The PDK used here is ASAP7 with modified .lib files: the timing, capacitance and power values were changed, while the .lef, .gds and wire RC files are unchanged. All results below are for the modified .lib, and differ from what the original PDK gives.

File: config.mk
export PLATFORM = asap7
export DESIGN_NAME = timer_sched_flat
export DESIGN_NICKNAME = d
export VERILOG_FILES = /design/src/rtl/timer_sched_if.sv /design/src/rtl/timer_sched.sv /design/src/flat_wrapper.sv
export SDC_FILE = /design/constraint.sdc
export NUM_CORES = 1
export LEC_CHECK = 0
export BUFFER_PORTS_ARGS = -buffer_cell BUFx2_ASAP7_75t_R
export CORE_MARGIN = 1.2
export CORE_UTILIZATION = 33
export CORNER = TC
export CTS_CLUSTER_DIAMETER = 10
export CTS_CLUSTER_SIZE = 24
export DETAILED_ROUTE_END_ITERATION = 10
export GPL_TIMING_DRIVEN = 0
export SYNTH_ARGS = -nofsm -noshare
export SYNTH_HDL_FRONTEND = slang
export SYNTH_SLANG_ARGS = --single-unit
export TC_NLDM_LIB_FILES = /design/modified/asap7sc7p5t_AO_RVT_TT_nldm_211120.lib /design/modified/asap7sc7p5t_INVBUF_RVT_TT_nldm_220122.lib /design/modified/asap7sc7p5t_OA_RVT_TT_nldm_211120.lib /design/modified/asap7sc7p5t_SIMPLE_RVT_TT_nldm_211120.lib /design/modified/asap7sc7p5t_SEQ_RVT_TT_nldm_220123.lib
File: constraint.sdc
# times in ps, capacitances in fF
create_clock -name clk -period 1500 [get_ports clk]
set_input_delay 150 -clock clk [delete_from_list [all_inputs] [get_ports clk]]
set_output_delay 150 -clock clk [all_outputs]
set_load 3 [all_outputs]
File: src/rtl/timer_sched_if.sv
// wb_bus_t: single-beat Wishbone link between timer_sched (master) and the timer slave.
interface wb_bus_t;
  logic        wb_cyc, wb_stb, wb_we, wb_ack, wb_err;
  logic [31:0] wb_adr, wb_dat_ms, wb_dat_sm;
  logic [3:0]  sel;
  modport master(output wb_cyc, wb_stb, wb_we, wb_adr, wb_dat_ms, sel,
                 input wb_ack, wb_err, wb_dat_sm);
  modport slave(input wb_cyc, wb_stb, wb_we, wb_adr, wb_dat_ms, sel,
                output wb_ack, wb_err, wb_dat_sm);
endinterface

File: src/rtl/timer_sched.sv
// timer_sched: multiplexes N_CH absolute deadlines onto one timer CMP register.
module timer_sched #(
  parameter int          N_CH       = 4,
  parameter logic [31:0] TIMER_BASE = 32'h0
) (
  input  logic                    clk,
  input  logic                    rst_i,
  input  logic                    arm_valid_i,
  output logic                    arm_ready_o,
  input  logic [$clog2(N_CH)-1:0] arm_ch_i,
  input  logic [31:0]             arm_deadline_i,
  input  logic [N_CH-1:0]         cancel_i,
  input  logic                    cmp_irq_i,
  output logic [N_CH-1:0]         expired_o,
  output logic [N_CH-1:0]         active_o,
  output logic                    err_o,
  wb_bus_t.master                 wb_bus
);
  typedef enum logic [2:0] {WR_CMP, SETTLE, WAIT, RD_TMR, EXPIRE} state_t;
  state_t          state, nxt;
  logic [31:0]     deadline [N_CH];
  logic [N_CH-1:0] active, exp_mask, arm_hot;
  logic [31:0]     target, now, dat;
  logic            dirty, cyc, we, done, arm_acc, issue_wr, issue_rd;
  assign done        = wb_bus.wb_ack || wb_bus.wb_err;
  assign err_o       = cyc && wb_bus.wb_err;
  assign arm_ready_o = state != EXPIRE;
  assign arm_acc     = arm_valid_i && arm_ready_o;
  assign arm_hot     = arm_acc ? N_CH'(1) << arm_ch_i : '0;
  assign expired_o   = state == EXPIRE ? exp_mask : '0;
  assign active_o    = active;
  always_comb begin
    exp_mask = '0;
    for (int i = 0; i < N_CH; i++) exp_mask[i] = active[i] && deadline[i] <= now;
  end
  // Channels retiring this cycle are excluded so the rewrite after EXPIRE is already correct
  always_comb begin
    target = '1;
    for (int i = 0; i < N_CH; i++)
      if (active[i] && !expired_o[i] && deadline[i] < target) target = deadline[i];
  end
  always_comb begin
    nxt = state;
    case (state)
      WR_CMP:  nxt = cyc && done ? SETTLE : WR_CMP;
      SETTLE:  nxt = WAIT;
      WAIT:    nxt = dirty ? WR_CMP : cmp_irq_i && |active ? RD_TMR : WAIT;
      RD_TMR:  nxt = !(cyc && done) ? RD_TMR : wb_bus.wb_ack ? EXPIRE : WAIT;
      default: nxt = WR_CMP;
    endcase
  end
  // Transfers launch on the edge that enters the state; the post-reset write launches from WR_CMP idle
  assign issue_wr = nxt == WR_CMP && !(state == WR_CMP && cyc);
  assign issue_rd = nxt == RD_TMR && state != RD_TMR;
  always_ff @(posedge clk or posedge rst_i) begin
    if (rst_i) begin
      state  <= WR_CMP;
      cyc    <= 1'b0;
      we     <= 1'b0;
      dat    <= '1;
      now    <= '0;
      active <= '0;
      dirty  <= 1'b0;
      for (int i = 0; i < N_CH; i++) deadline[i] <= '0;
    end else begin
      state  <= nxt;
      cyc    <= issue_wr || issue_rd || (cyc && !done);
      if (issue_wr || issue_rd) we <= issue_wr;
      if (issue_wr) dat <= target;
      if (state == RD_TMR && cyc && wb_bus.wb_ack) now <= wb_bus.wb_dat_sm;
      active <= (active & ~cancel_i & ~expired_o) | arm_hot;
      dirty  <= (dirty && !issue_wr) || arm_acc || |(cancel_i & active & ~arm_hot);
      if (arm_acc) deadline[arm_ch_i] <= arm_deadline_i;
    end
  end
  assign wb_bus.wb_cyc    = cyc;
  assign wb_bus.wb_stb    = cyc;
  assign wb_bus.wb_we     = we;
  assign wb_bus.wb_adr    = TIMER_BASE + (we ? 32'h8 : 32'h4);
  assign wb_bus.wb_dat_ms = dat;
  assign wb_bus.sel       = 4'hF;
endmodule

File: src/flat_wrapper.sv
// flat-port wrapper written by rule: the top's interface ports become plain ports
module timer_sched_flat 
#(
  parameter int          N_CH       = 4,
  parameter logic [31:0] TIMER_BASE = 32'h0
)
  (clk, rst_i, arm_valid_i, arm_ready_o, arm_ch_i, arm_deadline_i, cancel_i, cmp_irq_i, expired_o, active_o, err_o, wb_bus_wb_cyc, wb_bus_wb_stb, wb_bus_wb_we, wb_bus_wb_adr, wb_bus_wb_dat_ms, wb_bus_sel, wb_bus_wb_ack, wb_bus_wb_err, wb_bus_wb_dat_sm);
  wb_bus_t wb_bus_i ();
  input  logic clk;
  input  logic rst_i;
  input  logic arm_valid_i;
  output logic arm_ready_o;
  input  logic [$clog2(N_CH)-1:0] arm_ch_i;
  input  logic [31:0] arm_deadline_i;
  input  logic [N_CH-1:0] cancel_i;
  input  logic cmp_irq_i;
  output logic [N_CH-1:0] expired_o;
  output logic [N_CH-1:0] active_o;
  output logic err_o;
  output wire logic [$bits(wb_bus_i.wb_cyc)-1:0] wb_bus_wb_cyc;
  output wire logic [$bits(wb_bus_i.wb_stb)-1:0] wb_bus_wb_stb;
  output wire logic [$bits(wb_bus_i.wb_we)-1:0] wb_bus_wb_we;
  output wire logic [$bits(wb_bus_i.wb_adr)-1:0] wb_bus_wb_adr;
  output wire logic [$bits(wb_bus_i.wb_dat_ms)-1:0] wb_bus_wb_dat_ms;
  output wire logic [$bits(wb_bus_i.sel)-1:0] wb_bus_sel;
  input wire logic [$bits(wb_bus_i.wb_ack)-1:0] wb_bus_wb_ack;
  input wire logic [$bits(wb_bus_i.wb_err)-1:0] wb_bus_wb_err;
  input wire logic [$bits(wb_bus_i.wb_dat_sm)-1:0] wb_bus_wb_dat_sm;
  assign wb_bus_wb_cyc = wb_bus_i.wb_cyc;
  assign wb_bus_wb_stb = wb_bus_i.wb_stb;
  assign wb_bus_wb_we = wb_bus_i.wb_we;
  assign wb_bus_wb_adr = wb_bus_i.wb_adr;
  assign wb_bus_wb_dat_ms = wb_bus_i.wb_dat_ms;
  assign wb_bus_sel = wb_bus_i.sel;
  assign wb_bus_i.wb_ack = wb_bus_wb_ack;
  assign wb_bus_i.wb_err = wb_bus_wb_err;
  assign wb_bus_i.wb_dat_sm = wb_bus_wb_dat_sm;
  timer_sched #(.N_CH(N_CH), .TIMER_BASE(TIMER_BASE)) u_core (.clk(clk), .rst_i(rst_i), .arm_valid_i(arm_valid_i), .arm_ready_o(arm_ready_o), .arm_ch_i(arm_ch_i), .arm_deadline_i(arm_deadline_i), .cancel_i(cancel_i), .cmp_irq_i(cmp_irq_i), .expired_o(expired_o), .active_o(active_o), .err_o(err_o), .wb_bus(wb_bus_i));
endmodule
File: asap7_excerpts/config.mk
# Some lines of asap7/config.mk
# A value set with ?= is a default, which the design's own settings replace.
export DONT_USE_CELLS          = *x1p*_ASAP7* *xp*_ASAP7*
export DONT_USE_CELLS          += SDF* ICG*
export IO_PLACER_H             ?= M4
export IO_PLACER_V             ?= M5
export MIN_ROUTING_LAYER       ?= M2
export MIN_CLK_ROUTING_LAYER   ?= M4
export MAX_ROUTING_LAYER       ?= M7
File: asap7_excerpts/tech.lef
# Some lines of asap7/lef/asap7_tech_1x_201209.lef
LAYER M2
  TYPE ROUTING ;
  DIRECTION HORIZONTAL ;
  WIDTH 0.018 ;
  PITCH 0.045 0.036 ;
END M2
LAYER M3
  TYPE ROUTING ;
  DIRECTION VERTICAL ;
  PITCH 0.036 ;
  WIDTH 0.018 ;
END M3
LAYER M4
  TYPE ROUTING ;
  DIRECTION HORIZONTAL ;
  PITCH 0.048 ;
  WIDTH 0.024 ;
END M4
LAYER M5
  TYPE ROUTING ;
  DIRECTION VERTICAL ;
  PITCH 0.048 ;
  WIDTH 0.024 ;
END M5
LAYER M6
  TYPE ROUTING ;
  DIRECTION HORIZONTAL ;
  PITCH 0.064 ;
  WIDTH 0.032 ;
END M6
LAYER M7
  TYPE ROUTING ;
  DIRECTION VERTICAL ;
  PITCH 0.064 ;
  WIDTH 0.032 ;
  TYPE ROUTING ;
  DIRECTION VERTICAL ;
END M7
# Some lines of asap7/lef/asap7sc7p5t_28_R_1x_220121a.lef
SITE asap7sc7p5t
  CLASS CORE ;
  SIZE 0.054 BY 0.270 ;
END asap7sc7p5t
File: asap7_excerpts/setRC.tcl
# Some lines of asap7/setRC.tcl
# kohm/um and fF/um, for estimates until the routed wires are extracted.
set_layer_rc -layer M2 -resistance 4.62311E-02 -capacitance 1.84542E-01
set_layer_rc -layer M3 -resistance 3.63251E-02 -capacitance 1.53955E-01
set_layer_rc -layer M4 -resistance 2.03083E-02 -capacitance 1.89434E-01
set_layer_rc -layer M5 -resistance 1.93005E-02 -capacitance 1.71593E-01
set_layer_rc -layer M6 -resistance 1.18619E-02 -capacitance 1.76146E-01
set_layer_rc -layer M7 -resistance 1.25311E-02 -capacitance 1.47030E-01
set_wire_rc -signal -resistance 3.23151E-02 -capacitance 1.73323E-01
set_wire_rc -clock -resistance 5.13971E-02 -capacitance 1.44549E-01
File: asap7_excerpts/modified/cells.lib
/* modified .lib (not the original values) */
/* An excerpt, not the whole library; the values are the modified ones that the flow read. Cells:
   for some kinds of gate, the type with the most instances after synthesis of the first run. It
   also covers part of the worst setup path after layout of the first run. Delay tables are given
   for some arcs of that path, cut to the rows and columns near its slews and loads. Where several
   tables fit an arc's edges, the slowest sets its delay; tables that set no delay on this path are
   left out. Further tables are examples, with their first few index points only. Units and nominal
   conditions, the same in each file, are given once. Other cells, attributes and tables are
   omitted. */
/* /design/modified/asap7sc7p5t_AO_RVT_TT_nldm_211120.lib (modified) */
library (asap7sc7p5t_AO_RVT_TT_nldm_211120) {
  delay_model : table_lookup;
  capacitive_load_unit (1,ff);
  leakage_power_unit : "1pW";
  time_unit : "1ps";
  voltage_unit : "1V";
  nom_voltage : 0.7;
  lu_table_template (delay_template_7x7_x1) {
    variable_1 : input_net_transition;
    variable_2 : total_output_net_capacitance;
  }
  power_lut_template (power_template_7x7_x1) {
    variable_1 : input_transition_time;
    variable_2 : total_output_net_capacitance;
  }
  cell (AO21x1_ASAP7_75t_R) {
    area : 0.08748;
    leakage_power () {
      value : 183.213;
    }
    pin (Y) {
      direction : output;
      function : "(A1 * A2) + (B)";
      internal_power () {
        related_pin : "B";
        when : "(!A1 * !A2)";
        rise_power (power_template_7x7_x1) {
          index_1 ("5, 10");
          index_2 ("0.72, 1.44, 2.88");
          values ( \
            "0.136447, 0.14192, 0.146401", \
            "0.130831, 0.135995, 0.14064" \
          );
        }
      }
    }
    pin (A1) {
      direction : input;
      capacitance : 0.67835;
    }
    pin (A2) {
      direction : input;
      capacitance : 0.695424;
    }
    pin (B) {
      direction : input;
      capacitance : 0.696299;
    }
  }
  cell (AOI221x1_ASAP7_75t_R) {
    area : 0.20412;
    pin (Y) {
      direction : output;
      function : "(!A1 * !B1 * !C) + (!A1 * !B2 * !C) + (!A2 * !B1 * !C) + (!A2 * !B2 * !C)";
      timing () {
        related_pin : "B2";
        timing_sense : negative_unate;
        timing_type : combinational;
        when : "(A1 * !A2 * B1 * !C)";
        cell_fall (delay_template_7x7_x1) {
          index_1 ("40, 80");
          index_2 ("0.72, 1.44");
          values ( \
            "16.1218, 20.0148", \
            "20.7223, 25.3824" \
          );
        }
      }
    }
    pin (A1) {
      direction : input;
      capacitance : 1.07638;
    }
    pin (A2) {
      direction : input;
      capacitance : 1.01926;
    }
    pin (B1) {
      direction : input;
      capacitance : 1.07599;
    }
    pin (B2) {
      direction : input;
      capacitance : 1.02615;
    }
    pin (C) {
      direction : input;
      capacitance : 1.06049;
    }
  }
}
/* /design/modified/asap7sc7p5t_INVBUF_RVT_TT_nldm_220122.lib (modified) */
library (asap7sc7p5t_INVBUF_RVT_TT_nldm_211120) {
  lu_table_template (delay_template_7x7_x1) {
    variable_1 : input_net_transition;
    variable_2 : total_output_net_capacitance;
  }
  cell (BUFx2_ASAP7_75t_R) {
    area : 0.0729;
    leakage_power () {
      value : 175.99;
    }
    pin (Y) {
      direction : output;
      function : "A";
      timing () {
        related_pin : "A";
        timing_sense : positive_unate;
        timing_type : combinational;
        cell_rise (delay_template_7x7_x1) {
          index_1 ("40, 80");
          index_2 ("11.52, 23.04, 46.08");
          values ( \
            "58.899, 86.5092, 141.676", \
            "68.0396, 95.715, 150.954" \
          );
        }
      }
    }
    pin (A) {
      direction : input;
      capacitance : 0.59305;
    }
  }
  cell (INVx1_ASAP7_75t_R) {
    area : 0.04374;
    leakage_power () {
      value : 94.6438;
    }
    pin (Y) {
      direction : output;
      function : "!A";
      timing () {
        related_pin : "A";
        timing_sense : negative_unate;
        timing_type : combinational;
        cell_rise (delay_template_7x7_x1) {
          index_1 ("40, 80");
          index_2 ("2.88, 5.76, 11.52");
          values ( \
            "32.1892, 45.5566, 71.2648", \
            "44.1644, 61.9243, 88.8666" \
          );
        }
      }
    }
    pin (A) {
      direction : input;
      capacitance : 0.632327;
    }
  }
}
/* /design/modified/asap7sc7p5t_OA_RVT_TT_nldm_211120.lib (modified) */
library (asap7sc7p5t_OA_RVT_TT_nldm_211120) {
  lu_table_template (delay_template_7x7_x1) {
    variable_1 : input_net_transition;
    variable_2 : total_output_net_capacitance;
  }
  power_lut_template (power_template_7x7_x1) {
    variable_1 : input_transition_time;
    variable_2 : total_output_net_capacitance;
  }
  cell (OA211x2_ASAP7_75t_R) {
    area : 0.11664;
    pin (Y) {
      direction : output;
      function : "(A1 * B * C) + (A2 * B * C)";
      timing () {
        related_pin : "C";
        timing_sense : positive_unate;
        timing_type : combinational;
        when : "(A1 * !A2 * B)";
        cell_rise (delay_template_7x7_x1) {
          index_1 ("5, 10");
          index_2 ("1.44, 2.88");
          values ( \
            "26.9713, 31.0743", \
            "28.0153, 32.1273" \
          );
        }
      }
    }
    pin (A1) {
      direction : input;
      capacitance : 0.600353;
    }
    pin (A2) {
      direction : input;
      capacitance : 0.635797;
    }
    pin (B) {
      direction : input;
      capacitance : 0.484389;
    }
    pin (C) {
      direction : input;
      capacitance : 0.497478;
    }
  }
  cell (OA21x2_ASAP7_75t_R) {
    area : 0.10206;
    leakage_power () {
      value : 359.2;
    }
    pin (Y) {
      direction : output;
      function : "(A1 * B) + (A2 * B)";
      internal_power () {
        related_pin : "B";
        when : "(!A1 * A2)";
        rise_power (power_template_7x7_x1) {
          index_1 ("5, 10");
          index_2 ("1.44, 2.88");
          values ( \
            "0.180214, 0.188922", \
            "0.176372, 0.184818" \
          );
        }
      }
    }
    pin (A1) {
      direction : input;
      capacitance : 0.682261;
    }
    pin (A2) {
      direction : input;
      capacitance : 0.719416;
    }
    pin (B) {
      direction : input;
      capacitance : 0.704364;
    }
  }
}
/* /design/modified/asap7sc7p5t_SIMPLE_RVT_TT_nldm_211120.lib (modified) */
library (asap7sc7p5t_SIMPLE_RVT_TT_nldm_211120) {
  lu_table_template (delay_template_7x7_x1) {
    variable_1 : input_net_transition;
    variable_2 : total_output_net_capacitance;
  }
  cell (AND2x2_ASAP7_75t_R) {
    area : 0.08748;
    leakage_power () {
      value : 349.001;
    }
    pin (Y) {
      direction : output;
      function : "(A * B)";
    }
    pin (A) {
      direction : input;
      capacitance : 0.633157;
    }
    pin (B) {
      direction : input;
      capacitance : 0.689482;
    }
  }
  cell (AND4x2_ASAP7_75t_R) {
    area : 0.11664;
    pin (Y) {
      direction : output;
      function : "(A * B * C * D)";
      timing () {
        related_pin : "D";
        timing_sense : positive_unate;
        timing_type : combinational;
        cell_rise (delay_template_7x7_x1) {
          index_1 ("5, 10, 20, 40");
          index_2 ("5.76, 11.52");
          values ( \
            "41.9707, 53.3349", \
            "42.7976, 54.1575", \
            "44.184, 55.5154", \
            "46.5714, 57.8991" \
          );
        }
      }
    }
    pin (A) {
      direction : input;
      capacitance : 0.778274;
    }
    pin (B) {
      direction : input;
      capacitance : 0.722013;
    }
    pin (C) {
      direction : input;
      capacitance : 0.718775;
    }
    pin (D) {
      direction : input;
      capacitance : 0.741219;
    }
  }
  cell (MAJx2_ASAP7_75t_R) {
    area : 0.13122;
    leakage_power () {
      value : 275.297;
    }
    pin (Y) {
      direction : output;
      function : "(A * B) + (A * C) + (B * C)";
      timing () {
        related_pin : "A";
        timing_sense : positive_unate;
        timing_type : combinational;
        cell_rise (delay_template_7x7_x1) {
          index_1 ("5, 10");
          index_2 ("1.44, 2.88");
          values ( \
            "27.4762, 32.3518", \
            "29.3465, 34.2124" \
          );
        }
      }
    }
    pin (A) {
      direction : input;
      capacitance : 0.908379;
    }
    pin (B) {
      direction : input;
      capacitance : 1.71412;
    }
    pin (C) {
      direction : input;
      capacitance : 1.4577;
    }
  }
  cell (NAND2x1_ASAP7_75t_R) {
    area : 0.08748;
    leakage_power () {
      value : 124.993;
    }
    pin (Y) {
      direction : output;
      function : "(!A) + (!B)";
    }
    pin (A) {
      direction : input;
      capacitance : 1.0793;
    }
    pin (B) {
      direction : input;
      capacitance : 1.07946;
    }
  }
  cell (NAND3x1_ASAP7_75t_R) {
    area : 0.16038;
    pin (Y) {
      direction : output;
      function : "(!A) + (!B) + (!C)";
      timing () {
        related_pin : "B";
        timing_sense : negative_unate;
        timing_type : combinational;
        cell_rise (delay_template_7x7_x1) {
          index_1 ("10, 20, 40, 80");
          index_2 ("0.72, 1.44, 2.88");
          values ( \
            "11.5803, 14.1039, 18.9942", \
            "14.5592, 17.0955, 21.9577", \
            "19.592, 22.803, 28.1533", \
            "26.9331, 31.1726, 38.4573" \
          );
        }
      }
    }
    pin (A) {
      direction : input;
      capacitance : 1.41;
    }
    pin (B) {
      direction : input;
      capacitance : 1.37376;
    }
    pin (C) {
      direction : input;
      capacitance : 1.31672;
    }
  }
  cell (NOR2x1_ASAP7_75t_R) {
    area : 0.08748;
    leakage_power () {
      value : 116.529;
    }
    pin (Y) {
      direction : output;
      function : "(!A * !B)";
      timing () {
        related_pin : "A";
        timing_sense : negative_unate;
        timing_type : combinational;
        cell_rise (delay_template_7x7_x1) {
          index_1 ("5, 10");
          index_2 ("0.72, 1.44");
          values ( \
            "7.59685, 9.89336", \
            "8.8276, 11.1422" \
          );
        }
      }
    }
    pin (A) {
      direction : input;
      capacitance : 1.27173;
    }
    pin (B) {
      direction : input;
      capacitance : 1.29182;
    }
  }
  cell (OR3x1_ASAP7_75t_R) {
    area : 0.08748;
    leakage_power () {
      value : 190.658;
    }
    pin (Y) {
      direction : output;
      function : "(A) + (B) + (C)";
    }
    pin (A) {
      direction : input;
      capacitance : 0.585594;
    }
    pin (B) {
      direction : input;
      capacitance : 0.547531;
    }
    pin (C) {
      direction : input;
      capacitance : 0.547815;
    }
  }
  cell (OR5x1_ASAP7_75t_R) {
    area : 0.11664;
    pin (Y) {
      direction : output;
      function : "(A) + (B) + (C) + (D) + (E)";
      timing () {
        related_pin : "A";
        timing_sense : positive_unate;
        timing_type : combinational;
        cell_fall (delay_template_7x7_x1) {
          index_1 ("10, 20");
          index_2 ("0.72, 1.44, 2.88");
          values ( \
            "48.1219, 53.9288, 63.234", \
            "50.7727, 56.588, 65.8806" \
          );
        }
      }
    }
    pin (A) {
      direction : input;
      capacitance : 0.511494;
    }
    pin (B) {
      direction : input;
      capacitance : 0.46497;
    }
    pin (C) {
      direction : input;
      capacitance : 0.463326;
    }
    pin (D) {
      direction : input;
      capacitance : 0.46395;
    }
    pin (E) {
      direction : input;
      capacitance : 0.500885;
    }
  }
  cell (TIEHIx1_ASAP7_75t_R) {
    area : 0.04374;
    leakage_power () {
      value : 0.990821;
    }
    pin (H) {
      direction : output;
      function : "1";
    }
  }
  cell (XNOR2x2_ASAP7_75t_R) {
    area : 0.16038;
    leakage_power () {
      value : 260.191;
    }
    pin (Y) {
      direction : output;
      function : "(A * B) + (!A * !B)";
      timing () {
        related_pin : "A";
        timing_sense : positive_unate;
        timing_type : combinational;
        when : "B";
        cell_rise (delay_template_7x7_x1) {
          index_1 ("5, 10");
          index_2 ("1.44, 2.88, 5.76");
          values ( \
            "25.9192, 30.2934, 37.8053", \
            "27.2858, 31.6594, 39.1729" \
          );
        }
      }
    }
    pin (A) {
      direction : input;
      capacitance : 1.26445;
    }
    pin (B) {
      direction : input;
      capacitance : 1.22245;
    }
  }
}
/* /design/modified/asap7sc7p5t_SEQ_RVT_TT_nldm_220123.lib (modified) */
library (asap7sc7p5t_SEQ_RVT_TT_nldm_220123) {
  lu_table_template (delay_template_7x7) {
    variable_1 : input_net_transition;
    variable_2 : total_output_net_capacitance;
  }
  power_lut_template (passive_power_template_7x1) {
    variable_1 : input_transition_time;
  }
  cell (DFFASRHQNx1_ASAP7_75t_R) {
    area : 0.37908;
    leakage_power () {
      value : 551.14;
    }
    pin (QN) {
      direction : output;
      function : "IQN";
      timing () {
        related_pin : "CLK";
        timing_sense : non_unate;
        timing_type : rising_edge;
        cell_fall (delay_template_7x7) {
          index_1 ("20, 40");
          index_2 ("5.76, 11.52, 23.04");
          values ( \
            "75.4492, 94.4759, 128.597", \
            "80.4403, 99.4805, 133.575" \
          );
        }
      }
    }
    pin (CLK) {
      direction : input;
      capacitance : 0.583253;
      internal_power () {
        when : "(!D * !RESETN * !SETN * !QN)";
        rise_power (passive_power_template_7x1) {
          index_1 ("5, 10, 20");
          values ( \
            "0.269684, 0.266749, 0.26182" \
          );
        }
      }
    }
    pin (D) {
      direction : input;
      capacitance : 0.707716;
    }
    pin (RESETN) {
      direction : input;
      capacitance : 0.932135;
    }
    pin (SETN) {
      direction : input;
      capacitance : 1.36011;
    }
    ff (IQN,IQNN) {
      clear : "!SETN";
      clocked_on : "CLK";
      next_state : "!D";
      preset : "!RESETN";
    }
  }
}
(results with the modified .lib)
Yosys cells after proc, flatten, opt, wreduce, memory -nomap -nowiden. Cells that the tools add are included.

Muxes and demuxes: 16. Add/subtract/negate cells: 0. Reductions and logical operators: 40. Div/mod/pow operators: 0. Shift operators: 1. $lt $le $gt $ge: 10. $mul: 0. Bitwise gates (word level): 9. Eq/ne operators: 7.

Operator list (number): 32-bit 2-to-1 mux (5); 128-bit bitwise mux (1); 32-bit <= comparator (4); 32-bit < comparator (3); 32-bit demux with 2-bit select (1); 32-bit < comparator, second input constant (1); 1-bit logical AND (24); 4-bit AND (4); 4-bit 2-to-1 mux (3); 4-bit inverter (3); 3-bit case mux with 4 select lines (1); 3-bit by 2-bit == test with 1-bit output, second input constant (3); 3-bit 2-to-1 mux (3); 4-bit OR reduction (2); 1-bit logical NOT (7); 3-bit logical NOT (2); 1-bit logical OR (5); 4-bit OR (1); 1-bit by 2-bit << shifter with 4-bit output, first input constant (1); 3-bit by 1-bit == test with 1-bit output, second input constant (1); 3-bit == test, second input constant (1); 3-bit greater-or-equal comparator, second input constant (1); 3-bit by 1-bit < comparator with 1-bit output, second input constant (1); 3-bit by 2-bit inequality test with 1-bit output, second input constant (1); other kinds (3) (4).

Word-level logic and storage cells: 94. RAM bits: 0. ROM bits: 0. Register bits: 202. Output and inout bits: 81. Memories kept: 0. Bits in latches: 0. Input bits: 76.

Depth between registers and ports, before layout. Gate-level depths: netlist of the first run.

Depth after elaboration: 16. Depth in mapped cells: 35. Gate-level depth less buffers: 25.

Worst setup path after synthesis of the first run. No wires, ideal clock.

Path type: reg2reg. From: register u_core.deadline[121] (netlist bit). To: register u_core.dat[0], in the netlist u_core.wb_bus.wb_dat_ms[0]. Cell stages (with the launch flop): 31. Path buffers: 5. Setup time: 17.7 ps. Slack: 357.7 ps. Clock period less this slack: 1142.3 ps. Arrival time: 1124.7 ps. Data required time: 1482.3 ps. Cell sequence: DFFASRHQNx1 > INVx1 > OA211x2 > AND2x2 > OA21x2 > OR3x1 > OR4x1 > BUFx6f > OA211x2 > OR3x1 > AO22x1 > AO221x2 > AO21x1 > BUFx6f > OA211x2 > OR4x1 > OR2x2 > OR5x1 > OR4x2 > OR2x2 > BUFx4f > BUFx3 > AND4x1 > OR4x1 > OA211x2 > OR5x1 > NAND3x1 > AO211x2 > BUFx6f > AO21x1 > OA211x2.

Longest elaborated chain between the ends: 16. Elaborated cells on any way between the ends: 17. Classes of those cells: 5 x order compare; 5 x mux; 7 x reduce/logical.

Ends and longest elaborated chain: from (decl) (RTL line timer_sched.sv:21) `logic [31:0] deadline [N_CH];`; from (signal, indexed assignment) (RTL line timer_sched.sv:73) `if (arm_acc) deadline[arm_ch_i] <= arm_deadline_i;`; 32-bit <= comparator (RTL line timer_sched.sv:34) `for (int i = 0; i < N_CH; i++) exp_mask[i] = active[i] && deadline[i] <= now;`; 1-bit logical AND (RTL line timer_sched.sv:34); 4-bit 2-to-1 mux (RTL line timer_sched.sv:30) `assign expired_o = state == EXPIRE ? exp_mask : '0;`; 1-bit logical NOT (RTL line timer_sched.sv:40) `if (active[i] && !expired_o[i] && deadline[i] < target) target = deadline[i];`; 1-bit logical AND (2 in series) (RTL line timer_sched.sv:40); 32-bit 2-to-1 mux * (RTL line timer_sched.sv:40); 32-bit < comparator (RTL line timer_sched.sv:40); 1-bit logical AND (RTL line timer_sched.sv:40); 32-bit 2-to-1 mux * (RTL line timer_sched.sv:40); 32-bit < comparator (RTL line timer_sched.sv:40); 1-bit logical AND (RTL line timer_sched.sv:40); 32-bit 2-to-1 mux * (RTL line timer_sched.sv:40); 32-bit < comparator (RTL line timer_sched.sv:40); 1-bit logical AND (RTL line timer_sched.sv:40); 32-bit 2-to-1 mux * (RTL line timer_sched.sv:40); to (signal assigned) (RTL line timer_sched.sv:69) `if (issue_wr) dat <= target;`; to (decl) (RTL line timer_sched.sv:23) `logic [31:0] target, now, dat;`.

Every way passes the cells marked *; elsewhere a longest branch is shown, timed or not. A chain may end at the register's enable or synchronous reset.

Worst setup path in the final report of the first run. Same ends and word-level chain as after synthesis.

Cells and area after synthesis of the first run, for the excerpt's cell types.
Cells by type: INVx1 (number 221, area 9.667 um^2); OA21x2 (number 208, area 21.228 um^2); DFFASRHQNx1 (number 202, area 76.574 um^2); AO21x1 (number 195, area 17.059 um^2); BUFx2 (number 192, area 13.997 um^2); NAND2x1 (number 140, area 12.247 um^2); OR3x1 (number 114, area 9.973 um^2); OA211x2 (number 90, area 10.498 um^2); XNOR2x2 (number 70, area 11.227 um^2); AND2x2 (number 69, area 6.036 um^2); MAJx2 (number 65, area 8.529 um^2); NOR2x1 (number 30, area 2.624 um^2); AOI221x1 (number 8, area 1.633 um^2); OR5x1 (number 7, area 0.816 um^2); NAND3x1 (number 6, area 0.962 um^2); AND4x2 (number 2, area 0.233 um^2); TIEHIx1 (number 1, area 0.044 um^2); other types (34) (number 557, area 71.763 um^2); total (number 2177, area 275.110 um^2).

Cell delays on the worst setup path of the routed design of the first run. With extracted wires. A load is pins plus wire; the timer also models wire resistance, so a delay can differ from the table's value at that load.

Path type: reg2reg. Launch clock arrival: 109.6 ps.

Arcs: DFFASRHQNx1 (arc CLK to QN, edge in and out rise to fall, input wire delay 0.0 ps, input transition 20.5 ps, fanout 6, output load 7.78 fF, arc delay 81.8 ps); INVx1 (arc A to Y, edge in and out fall to rise, input wire delay 0.5 ps, input transition 63.8 ps, fanout 7, output load 7.64 fF, arc delay 63.4 ps); OA211x2 (arc A2 to Y, edge in and out rise to rise, input wire delay 1.4 ps, input transition 90.7 ps, fanout 2, output load 1.83 fF, arc delay 45.4 ps); AND4x2 (arc D to Y, edge in and out rise to rise, input wire delay 0.3 ps, input transition 17.7 ps, fanout 5, output load 6.92 fF, arc delay 44.7 ps); AND4x1 (arc B to Y, edge in and out rise to rise, input wire delay 3.1 ps, input transition 39.1 ps, fanout 4, output load 4.09 fF, arc delay 44.9 ps); AOI221x1 (arc A2 to Y, edge in and out rise to fall, input wire delay 0.2 ps, input transition 39.0 ps, fanout 6, output load 8.72 fF, arc delay 55.2 ps); BUFx3 (arc A to Y, edge in and out fall to fall, input wire delay 0.9 ps, input transition 102.2 ps, fanout 10, output load 13.64 fF, arc delay 66.5 ps); NAND2x1 (arc B to Y, edge in and out fall to rise, input wire delay 2.1 ps, input transition 48.6 ps, fanout 9, output load 11.54 fF, arc delay 55.2 ps); OA21x2 (arc A1 to Y, edge in and out rise to rise, input wire delay 1.0 ps, input transition 94.4 ps, fanout 1, output load 1.27 fF, arc delay 40.1 ps); AO211x2 (arc B to Y, edge in and out rise to rise, input wire delay 0.1 ps, input transition 13.4 ps, fanout 1, output load 1.43 fF, arc delay 20.5 ps); AO221x2 (arc B1 to Y, edge in and out rise to rise, input wire delay 0.2 ps, input transition 10.5 ps, fanout 4, output load 6.04 fF, arc delay 32.0 ps); AO21x1 (arc A1 to Y, edge in and out rise to rise, input wire delay 2.7 ps, input transition 30.7 ps, fanout 1, output load 1.45 fF, arc delay 20.0 ps); [8 not listed]; NAND3x1 (arc A to Y, edge in and out fall to rise, input wire delay 0.6 ps, input transition 22.1 ps, fanout 10, output load 12.29 fF, arc delay 50.6 ps); OR3x1 (arc A to Y, edge in and out rise to rise, input wire delay 1.7 ps, input transition 103.7 ps, fanout 4, output load 3.77 fF, arc delay 52.3 ps); BUFx3 (arc A to Y, edge in and out rise to rise, input wire delay 0.4 ps, input transition 49.1 ps, fanout 10, output load 12.65 fF, arc delay 52.0 ps); BUFx2 (arc A to Y, edge in and out rise to rise, input wire delay 1.3 ps, input transition 52.0 ps, fanout 10, output load 11.54 fF, arc delay 61.1 ps); AOI221x1 (arc B2 to Y, edge in and out rise to fall, input wire delay 1.4 ps, input transition 68.7 ps, fanout 1, output load 0.72 fF, arc delay 19.4 ps); OA211x2 (arc A1 to Y, edge in and out fall to fall, input wire delay 0.1 ps, input transition 22.1 ps, fanout 1, output load 0.63 fF, arc delay 33.2 ps); OR5x1 (arc A to Y, edge in and out fall to fall, input wire delay 0.1 ps, input transition 12.5 ps, fanout 1, output load 1.90 fF, arc delay 57.4 ps); NAND3x1 (arc B to Y, edge in and out fall to rise, input wire delay 0.3 ps, input transition 32.5 ps, fanout 1, output load 1.39 fF, arc delay 20.4 ps); AO211x2 (arc A2 to Y, edge in and out rise to rise, input wire delay 0.2 ps, input transition 20.9 ps, fanout 6, output load 9.37 fF, arc delay 38.1 ps); BUFx6f (arc A to Y, edge in and out rise to rise, input wire delay 0.3 ps, input transition 39.4 ps, fanout 10, output load 7.78 fF, arc delay 34.1 ps); AO21x1 (arc A1 to Y, edge in and out rise to rise, input wire delay 1.4 ps, input transition 21.1 ps, fanout 1, output load 0.71 fF, arc delay 16.1 ps); OA211x2 (arc C to Y, edge in and out rise to rise, input wire delay 0.1 ps, input transition 9.4 ps, fanout 1, output load 1.14 fF, arc delay 27.0 ps).

Arrival time: 1437.9 ps. Data required time: 1590.9 ps. Slack: 152.9 ps.

(results with the modified .lib)
==> results_dict.tcl, run 1 <==
set metrics [dict create \
    status "finished clean" \
    nets 2632 \
    rsz0062_at_grt "no" \
    synthTopCellsByArea "DFFASRHQNx1 (28%), OA21x2 (7.7%), AO21x1 (6.2%)" \
    placed_area_sq_um 304 \
    synth_top_area_cell "DFFASRHQNx1" \
    critPathMaxFanout 10 \
    regArea_sq_um 76.6 \
    min_path_cells 1 \
    final_cell_mix "BUFx2 (313), INVx1 (220), OA21x2 (208), TIEHIx1 (206), DFFASRHQNx1 (202)" \
    cts_root_buf "BUFx8" \
    cts_tree "done" \
    cts_resized 0 \
    ys.flop_type "DFFASRHQNx1" \
    htree_levels 1 \
    layout_commonest_cell "BUFx2" \
    async_flop_share_pct 100 \
    numCtsBuffers 17 \
    grt_pass1_wl_microns 12700 \
    power.density_nw_per_um2 3800 \
    slowest_delay_ps 82 \
    viasPerCell 8.31 \
    fp-row-count 106 \
    dpl.hpwl_microns 7460 \
    pin_count 157 \
    fin_crit_ps 1347 \
    hold_class "reg -> reg" \
    finalSetupViolations 0 \
    fmax_mhz 742 \
    area_delta_synth_final_pct 13.3 \
    finalCritPeriodShare_pct 89.8 \
    syn_inst 2177 \
    cap_violations 0 \
    grt_pass1_vias 20117 \
    gp_congestion 0.650 \
    cpMaxStageDelayCell "DFFASRHQNx1" \
    placed_cells 2803 \
    synth_compound_area_share_pct 33.6 \
    leakage_nw 399 \
    die_w_microns 31.3 \
    multi_input_area_sq_um 170 \
    synth_xor_area_share_pct 5.49 \
    finalHoldViolCount 0 \
    grt_max_degree 39 \
    clkLatencyLatePin_ps 114 \
    vias 23543 \
    r2r_slack_ps 153 \
    drt_iter0_markers 601 \
    ys.warnings.count 1 \
    hold_start "u_core.wb_bus.wb_we" \
    first_pass_iters 5 \
    path_class "reg -> reg" \
    critPathRequiredTime_ps 1591 \
    final_cells 2832 \
    worstMarginPinSlew_ps 121 \
    r2r_start "u_core.deadline[121]" \
    synth_top_cell_area_share_pct 27.8 \
    fillers 4149 \
    synth_comb_area_leader "compound AO/OA/AOI/OAI gates" \
    fin_skew_ps 13.3 \
    synth_area_sq_um 275 \
    core_region_area_sq_um 824 \
    synth_area_per_cell_sq_um 0.126 \
    slew-limit-headroom_pct 62.1 \
    cp-end-kind "flop" \
    synthAdderAreaFrac_pct 3.10 \
    path_common_cell "AO21x1" \
    die_area_sq_um 978 \
    min_to "u_core.wb_bus.wb_we" \
    drv_slew 0 \
    ir_drop_uv 1110 \
    design_area_sq_um 312 \
    setup.worst_path.start_class "flop" \
    drtAntennaViolNets 0 \
    avgRoutedWirePerCell_microns 3.17 \
    initial_core_util_pct 33.4 \
    antenna_cells 0 \
    grt_usage_pct 10.6 \
    rr_endpoint "u_core.wb_bus.wb_dat_ms[0]" \
    critPathArrivalTime_ps 1438 \
    holdBufCountCts 0 \
    yosysUniqueCellTypes 51 \
    synth-seq-area-share_pct 27.8 \
    cts_setup_buffers 0 \
    port-buffer-count 121 \
    drive_gt1_share_pct 43.1 \
    synth_seq_cells 202 \
    die_height_microns 31.3 \
    clk_pin_slew_worst_paths_ps 21 \
    reg2regPathDepth 31 \
    cts_buffer_depth 3 \
    holdWs_ps 54.7 \
    wl_microns 8980 \
    drc 0 \
    clock-sinks 202 \
    grt_overflow_total 0 \
    synth-simple-area-share_pct 19.5 \
]
-- how the worst max path moves through the flow --
stage                               from                          to
floorplan                          rst_i  u_core.wb_bus.wb_dat_ms[0]
global placement                   rst_i  u_core.wb_bus.wb_dat_ms[0]
detailed placement  u_core.deadline[121]  u_core.wb_bus.wb_dat_ms[0]
CTS                 u_core.deadline[121]  u_core.wb_bus.wb_dat_ms[0]
global route        u_core.deadline[121]  u_core.wb_bus.wb_dat_ms[0]
finish              u_core.deadline[121]  u_core.wb_bus.wb_dat_ms[0]
-- registers in the layout, summed over array words and instances, names as in the netlist --
register,flops
u_core.wb_bus.wb_dat_ms,32
u_core.dirty,1
u_core.active_o,4
u_core.now,32
u_core.wb_bus.wb_cyc,1
u_core.state,3
u_core.wb_bus.wb_we,1
u_core.deadline,128
-- power breakdown --
group / switching, mW / internal [mW]
Combinational: 0.391 / 0.379
Sequential: 0.0385 / 0.214
Clock: 0.0890 / 0.0714
Total: 0.519 / 0.665
-- worst max-delay path: cells and delay by family, from the launching register on --
| kind | cells | cell delay [ps] |
|---|---|---|
| compound gates | 14 | 405 |
| flops | 1 | 82 |
| buf+inv | 8 | 388 |
| simple gates | 9 | 428 |
-- cell type report --
class | instances | share of cell area, %
multi-input combinational | 1514 | 54.5
sequential | 202 | 24.6
buffer | 238 | 6.10
timing repair buffer | 126 | 3.53
tie | 236 | 3.31
inverter | 221 | 3.12
tap | 266 | 2.49
clock buffer | 17 | 1.61
clock inverter | 12 | 0.819
-- Yosys cell counts, types with 2 or more instances --
master         n
INVx1        221
OA21x2       208
DFFASRHQNx1  202
AO21x1       195
BUFx2        192
NAND2x1      140
OR3x1        114
OA211x2       90
OR2x2         80
XNOR2x2       70
AND2x2        69
MAJx2         65
AND4x1        59
AOI22x1       42
OA22x2        40
AO22x1        39
AO221x1       31
OR4x1         31
NOR2x1        30
BUFx3         26
AOI21x1       25
AND3x1        24
XOR2x2        22
OAI21x1       20
OA31x2        18
AO31x2        16
BUFx6f        14
AO211x2       12
AOI221x1       8
NOR3x1         8
AO32x1         7
OR5x1          7
AND5x1         6
AOI211x1       6
NAND3x1        6
BUFx4f         5
AO222x2        4
OA222x2        4
OA33x2         4
OAI22x1        3
AND2x4         2
AND4x2         2
XNOR2x1        2
-- per-layer routing --
metal  vias up  global-route usage [%]  wire (microns)
M1        8213                       -               -
M2       13219                    26.1            3380
M3        1864                    20.5            4080
M4         235                    2.67            1160
M5          10                    2.64             342
M6           2                       0               9
M7           -                  0.0629               5
-- per-stage QoR --
| stage | util (%) | TNS, ps | worst slack, ps | total power, mW |
|---|---|---|---|---|
| after CTS | 37.8 | 0 | 173 | 1.18 |
| after detailed placement | 36.9 | 0 | 184 | 1.02 |
| final | 37.8 | 0 | 153 | 1.18 |
| after floorplan | - | 0 | 204 | 0.916 |
| after global routing | 37.8 | 0 | 135 | 1.22 |
| after global placement | 36.7 | -2247 | -80.2 | 1.02 |
-- logic make-up after synthesis --
family,Yosys count
DFF,202
and+or+nand+nor,580
buffers and inverters,459
xor gates and xnor gates,94
adders and majority gates,65
other,2
AOI/OAI and AO/OA,775
Note: power is estimated with default switching activity, not from simulation.
==> inputs of run 2 (changes only) <==
==> constraint.sdc (replaced) <==
# times in ps, capacitances in fF
create_clock -name clk -period 1340 [get_ports clk]
set_input_delay 134 -clock clk [delete_from_list [all_inputs] [get_ports clk]]
set_output_delay 134 -clock clk [all_outputs]
set_load 3 [all_outputs]
(results with the modified .lib)
==> run 2 against run 1 <==
Net effect:
- worst hold slack got worse by 11 ps
- critical endpoint unchanged
- critical path depth rose by 1
- clock skew fell by 0.81 ps
- register-to-register slack got worse by 110 ps
- via count fell by 0.51%
- die area did not move
- highest routed layer unchanged
- sequential share of layout area barely moved
==> results_dict.tcl, run 2 (synthesized netlist as in run 1, its figures left out) <==
set metrics [dict create \
    cp-end-kind "flop" \
    critPathArrivalTime_ps 1392 \
    final_cells 2832 \
    power.density_nw_per_um2 4250 \
    clkLatencyLatePin_ps 113 \
    slew-limit-headroom_pct 61.5 \
    numCtsBuffers 17 \
    die_height_microns 31.3 \
    cts_tree "done" \
    ir_drop_uv 1250 \
    drc 0 \
    critPathMaxFanout 10 \
    worstMarginPinSlew_ps 123 \
    slowest_delay_ps 84 \
    grt_pass1_wl_microns 12700 \
    htree_levels 1 \
    dpl.hpwl_microns 7460 \
    antenna_cells 0 \
    gp_congestion 0.650 \
    area_delta_synth_final_pct 13.3 \
    placed_cells 2803 \
    fillers 4148 \
    status "finished clean" \
    fin_crit_ps 1302 \
    cap_violations 0 \
    p_total_mw 1.33 \
    die_w_microns 31.3 \
    drive_gt1_share_pct 43.1 \
    critPathRequiredTime_ps 1430 \
    clk_pin_slew_worst_paths_ps 22 \
    leakage_nw 399 \
    holdBufCountCts 0 \
    cts_root_buf "BUFx8" \
    fin_tns_setup_ps 0 \
    fin_skew_ps 12.5 \
    avgRoutedWirePerCell_microns 3.17 \
    grt_max_degree 39 \
    nets 2632 \
    viasPerCell 8.27 \
    placed_area_sq_um 304 \
    layout_commonest_cell "BUFx2" \
    cts_buffer_depth 3 \
    grt_usage_pct 10.6 \
    core_region_area_sq_um 824 \
    grt_pass1_vias 20117 \
    drv_slew 0 \
    postLayoutSetupSlackWorst_ps 38.0 \
    cpMaxStageDelayCell "DFFASRHQNx1" \
    cts_setup_buffers 0 \
    hold_class "in -> reg" \
    wl_microns 8980 \
    fmax_mhz 768 \
    fp-row-count 106 \
    path_class "reg -> reg" \
    holdWs_ps 43.3 \
    die_area_sq_um 978 \
    setup.worst_path.start_class "flop" \
    finalHoldViolCount 0 \
    largest_reg_flops 128 \
    final_cell_mix "BUFx2 (313), INVx1 (219), OA21x2 (208), TIEHIx1 (206), DFFASRHQNx1 (202)" \
    place_ws_ps 24.3 \
    port-buffer-count 121 \
    vias 23424 \
    first_pass_iters 4 \
    finalSetupViolations 0 \
    drt_iter0_markers 541 \
    initial_core_util_pct 33.4 \
    design_area_sq_um 312 \
    final_core_util_pct 37.9 \
    r2r_slack_ps 38 \
    clock-sinks 202 \
    drtAntennaViolNets 0 \
    rsz0062_at_grt "no" \
    grt_overflow_total 0 \
    pin_count 157 \
    top_register "u_core.deadline" \
    finalCritPeriodShare_pct 97.2 \
]
## run 2: changes by cell type in the layout (fill, tap and decap cells not counted)
cell and delta:
INVx1 -1, INVx2 +1, NAND2x1 -1, NAND2x2 +1
## run 2: path summary, 6_finish.rpt
check | start | endpoint | depth (start not counted)
max in group asynchronous | rst_i | u_core.deadline[74] | 4
worst max-delay path | u_core.deadline[121] | u_core.wb_bus.wb_dat_ms[0] | 32
min in group asynchronous | rst_i | u_core.now[30] | 2
worst min-delay path | cancel_i[3] | u_core.active_o[3] | 2
worst min register to register | u_core.wb_bus.wb_we | u_core.wb_bus.wb_we | 1
worst max register to register | u_core.deadline[121] | u_core.wb_bus.wb_dat_ms[0] | 32
## run 2: worst max-delay path, delay by kind of cell (launching register included)
kind                   cells  cell delay [ps]
AOI/OAI and AO/OA         12              341
DFF                        1               84
buffers and inverters      8              354
and+or+nand+nor           12              482
## run 2: layout make-up
class                   instances  area [sq um]  share of cell area (%)
multi-input cells            1514           170                    54.5
flip-flops and latches        202          76.6                    24.6
plain buffers                 238          19.0                    6.10
repair buffers                126          11.0                    3.53
tie cells                     236          10.3                    3.31
inverters                     221          9.72                    3.12
well taps                     266          7.76                    2.49
clock buffers                  17          5.02                    1.61
clock inverters                12          2.55                   0.818
## run 2: repair_timing
action / 4_1_cts / 5_1_grt
hold endpoints to repair: 0 / 0
gates resized for setup: 0 / 2
endpoints found under the setup margin: 0 / 30
## run 2: where the power goes
group          switching (mW)  internal, mW  leakage [nW]
Clock                  0.0995        0.0799          15.1
Combinational           0.438         0.425           312
Sequential             0.0432         0.240          72.4
Total                   0.581         0.744           399
## run 2: layer usage
metal / routed length [microns] / vias up / share of wire, % / track usage, %
M6: 9 / 2 / 0.10 / 0
M1: - / 8213 / - / -
M3: 4100 / 1815 / 46 / 20.5
M5: 318 / 6 / 3.5 / 2.64
M7: 5 / - / 0.056 / 0.0629
M4: 1130 / 214 / 13 / 2.67
M2: 3410 / 13174 / 38 / 26.1
==> inputs of run 3 (changes only) <==
--- a/config.mk
+++ b/config.mk
@@ -5,6 +5,7 @@
 export SDC_FILE = /design/constraint.sdc
 export NUM_CORES = 1
 export LEC_CHECK = 0
+export ABC_AREA = 1
 export BUFFER_PORTS_ARGS = -buffer_cell BUFx2_ASAP7_75t_R
 export CORE_MARGIN = 1.2
 export CORE_UTILIZATION = 33
==> constraint.sdc (replaced) <==
# times in ps, capacitances in fF
create_clock -name clk -period 1130 [get_ports clk]
set_input_delay 113 -clock clk [delete_from_list [all_inputs] [get_ports clk]]
set_output_delay 113 -clock clk [all_outputs]
set_load 3 [all_outputs]
(results with the modified .lib)
==> run 3 against run 2 <==
Net effect:
- sequential power up 21%
- final cell count is 16% higher
- wire length up 0.89%
- critical path depth increased by 13
- design area increased by 7.2%
- register-to-register slack worse by 19 ps
- first-iteration DRC count down 34%
- total power increased by 25%
- via count increased by 2.9%
- clock-buffer cell count increased by 4
- critical path type unchanged
- critical endpoint is now u_core.wb_bus.wb_dat_ms[29]
- highest routed layer is now M6
==> results_dict.tcl, run 3 <==
set metrics [dict create \
    area_delta_synth_final_pct 14.6 \
    synth-simple-area-share_pct 32.8 \
    holdWs_ps 12.4 \
    synth_top_area_cell "DFFASRHQNx1" \
    synth_area_per_cell_sq_um 0.113 \
    fmax_mhz 900 \
    largest_reg_flops 128 \
    synth_area_sq_um 292 \
    vias 24114 \
    cts_root_buf "BUFx8" \
    wl_m2_microns 3330 \
    slowest_delay_ps 78 \
    drtAntennaViolNets 0 \
    syn_inst 2580 \
    hold_class "in -> reg" \
    htree_levels 1 \
    dpl.hpwl_microns 7030 \
    holdBufCountCts 0 \
    finalCritPeriodShare_pct 98.3 \
    synth.most_common_cell "NAND2x1" \
    drv_slew 0 \
    grt_max_degree 62 \
    synth_compound_area_share_pct 26.6 \
    yosysUniqueCellTypes 41 \
    ys_top_cells_by_count "NAND2x1 (403), NOR2x1 (362), INVx1 (336)" \
    layout_commonest_cell "NAND2x1" \
    top_register "u_core.deadline" \
    synthTopCellsByArea "DFFASRHQNx1 (26%), NAND2x1 (12%), NOR2x1 (11%)" \
    antenna_cells 0 \
    initial_core_util_pct 33.4 \
    clk_pin_slew_worst_paths_ps 21 \
    fin_skew_ps 12.9 \
    critPathMaxFanout 10 \
    final_cell_mix "NAND2x1 (402), NOR2x1 (362), INVx1 (325), AO21x1 (280), BUFx2 (267)" \
    setup.worst_path.start_class "flop" \
    worstMarginPinSlew_ps 198 \
    cp-end-kind "flop" \
    finalSetupViolations 0 \
    clkLatencyLatePin_ps 122 \
    port-buffer-count 122 \
    path_common_cell "NAND2x1" \
    grt_usage_pct 10.1 \
    fin_crit_ps 1111 \
    wl_microns 9060 \
    rsz0062_at_grt "yes" \
    p_total_mw 1.65 \
    critPathArrivalTime_ps 1213 \
    slew-limit-headroom_pct 38.1 \
    die_height_microns 32.1 \
    synth_top_cell_area_share_pct 26.2 \
    synth_comb_area_leader "simple AND/OR/NAND/NOR gates" \
    drt_iter0_markers 357 \
    ys.warnings.count 1 \
    numCtsBuffers 20 \
    die_w_microns 32.1 \
    pin_count 157 \
    nets 3060 \
    synth-seq-area-share_pct 26.2 \
    synth_seq_cells 202 \
    cpMaxStageDelayCell "DFFASRHQNx1" \
    cts_tree "done" \
    drive_gt1_share_pct 18.1 \
    first_pass_iters 4 \
    fin_tns_setup_ps 0 \
    async_flop_share_pct 100 \
    avgRoutedWirePerCell_microns 2.77 \
    core_region_area_sq_um 872 \
    die_area_sq_um 1030 \
    drc 0 \
    top_layer_used "M6" \
    ys.flop_type "DFFASRHQNx1" \
    cts_buffer_depth 3 \
    finalHoldViolCount 0 \
    power.density_nw_per_um2 4950 \
    viasPerCell 7.37 \
    path_class "reg -> reg" \
    critPathRequiredTime_ps 1232 \
    grt_pass1_wl_microns 12700 \
    grt_pass1_vias 20449 \
    synth_xor_area_share_pct 2.64 \
    grt_overflow_total 0 \
    wl_m3_microns 4430 \
    ir_drop_uv 1960 \
    m4_wirelength_microns 984 \
    leakage_nw 379 \
    cap_violations 0 \
    fp-row-count 109 \
    synthAdderAreaFrac_pct 0.899 \
    clock-sinks 202 \
    gp_congestion 0.622 \
    status "finished clean" \
]
-- run 3: kinds of logic (layout without fill, tap and decap cells) --
family                   Yosys count  in the layout
other                              2            236
flip-flops                       202            202
adder cells (fa/ha/maj)           20             20
buffers and inverters            549            732
XOR/XNOR                          48             48
AND/OR/NAND/NOR                 1037           1037
AO/OA/AOI/OAI                    722            723
-- run 3: metrics by stage --
stage	area [sq um]	setup WS, ps	utilization [%]	cells
3_3_place_gp	319	-55.7	36.6	3209
2_1_floorplan	302	136	-	2814
4_1_cts	331	0.858	37.9	3253
3_5_place_dp	320	-57.2	36.7	3212
5_1_grt	334	-2.02	38.3	3271
6_report	334	18.7	38.3	3271
-- run 3: worst paths after layout --
kind	slack, ps	cells past startpoint	to	startpoint
hold reg to reg	56	1	u_core.wb_bus.wb_we	u_core.wb_bus.wb_we
hold / removal	12	2	u_core.now[30]	wb_bus_wb_dat_sm[30]
max in group asynchronous	877	4	u_core.wb_bus.wb_dat_ms[28]	rst_i
setup / recovery	19	45	u_core.wb_bus.wb_dat_ms[29]	u_core.deadline[111]
min in group asynchronous	17	2	u_core.now[10]	rst_i
setup reg to reg	19	45	u_core.wb_bus.wb_dat_ms[29]	u_core.deadline[111]
-- run 3: final cells by class --
cell class,count,area [sq um]
fill,4739,538
multi-input combinational,1828,184
sequential,202,76.6
buffer,203,18.0
inverter,343,15.4
timing repair buffer,150,12.8
tie,236,10.3
tap,273,7.96
clock buffer,21,6.30
clock inverter,15,3.09
-- run 3: critical path: cells and delay by family, from the launching register on --
family / cells / cell delay [ps]
simple gates: 23 / 415
compound gates: 12 / 267
buf+inv: 10 / 307
flops: 1 / 78
-- run 3: per-layer routing --
| layer | vias to the layer above | GRT usage [%] |
|---|---|---|
| M1 | 8852 | - |
| M2 | 13475 | 23.3 |
| M3 | 1572 | 21.0 |
| M4 | 192 | 2.77 |
| M5 | 23 | 1.85 |
| M6 | 0 | 0.119 |
| M7 | - | 0 |
-- run 3: power by group --
part	total [mW]	internal, mW	switching (mW)
combinational	1.07	0.431	0.637
clock	0.244	0.117	0.127
sequential	0.343	0.281	0.0619
-- run 3: repair_timing --
action | 4_1_cts | 5_1_grt
endpoints found under the setup margin | 32 | 31
pin swaps | 3 | 5
setup buffers | 5 | 11
gates cloned | 0 | 10
resized for setup | 24 | 62
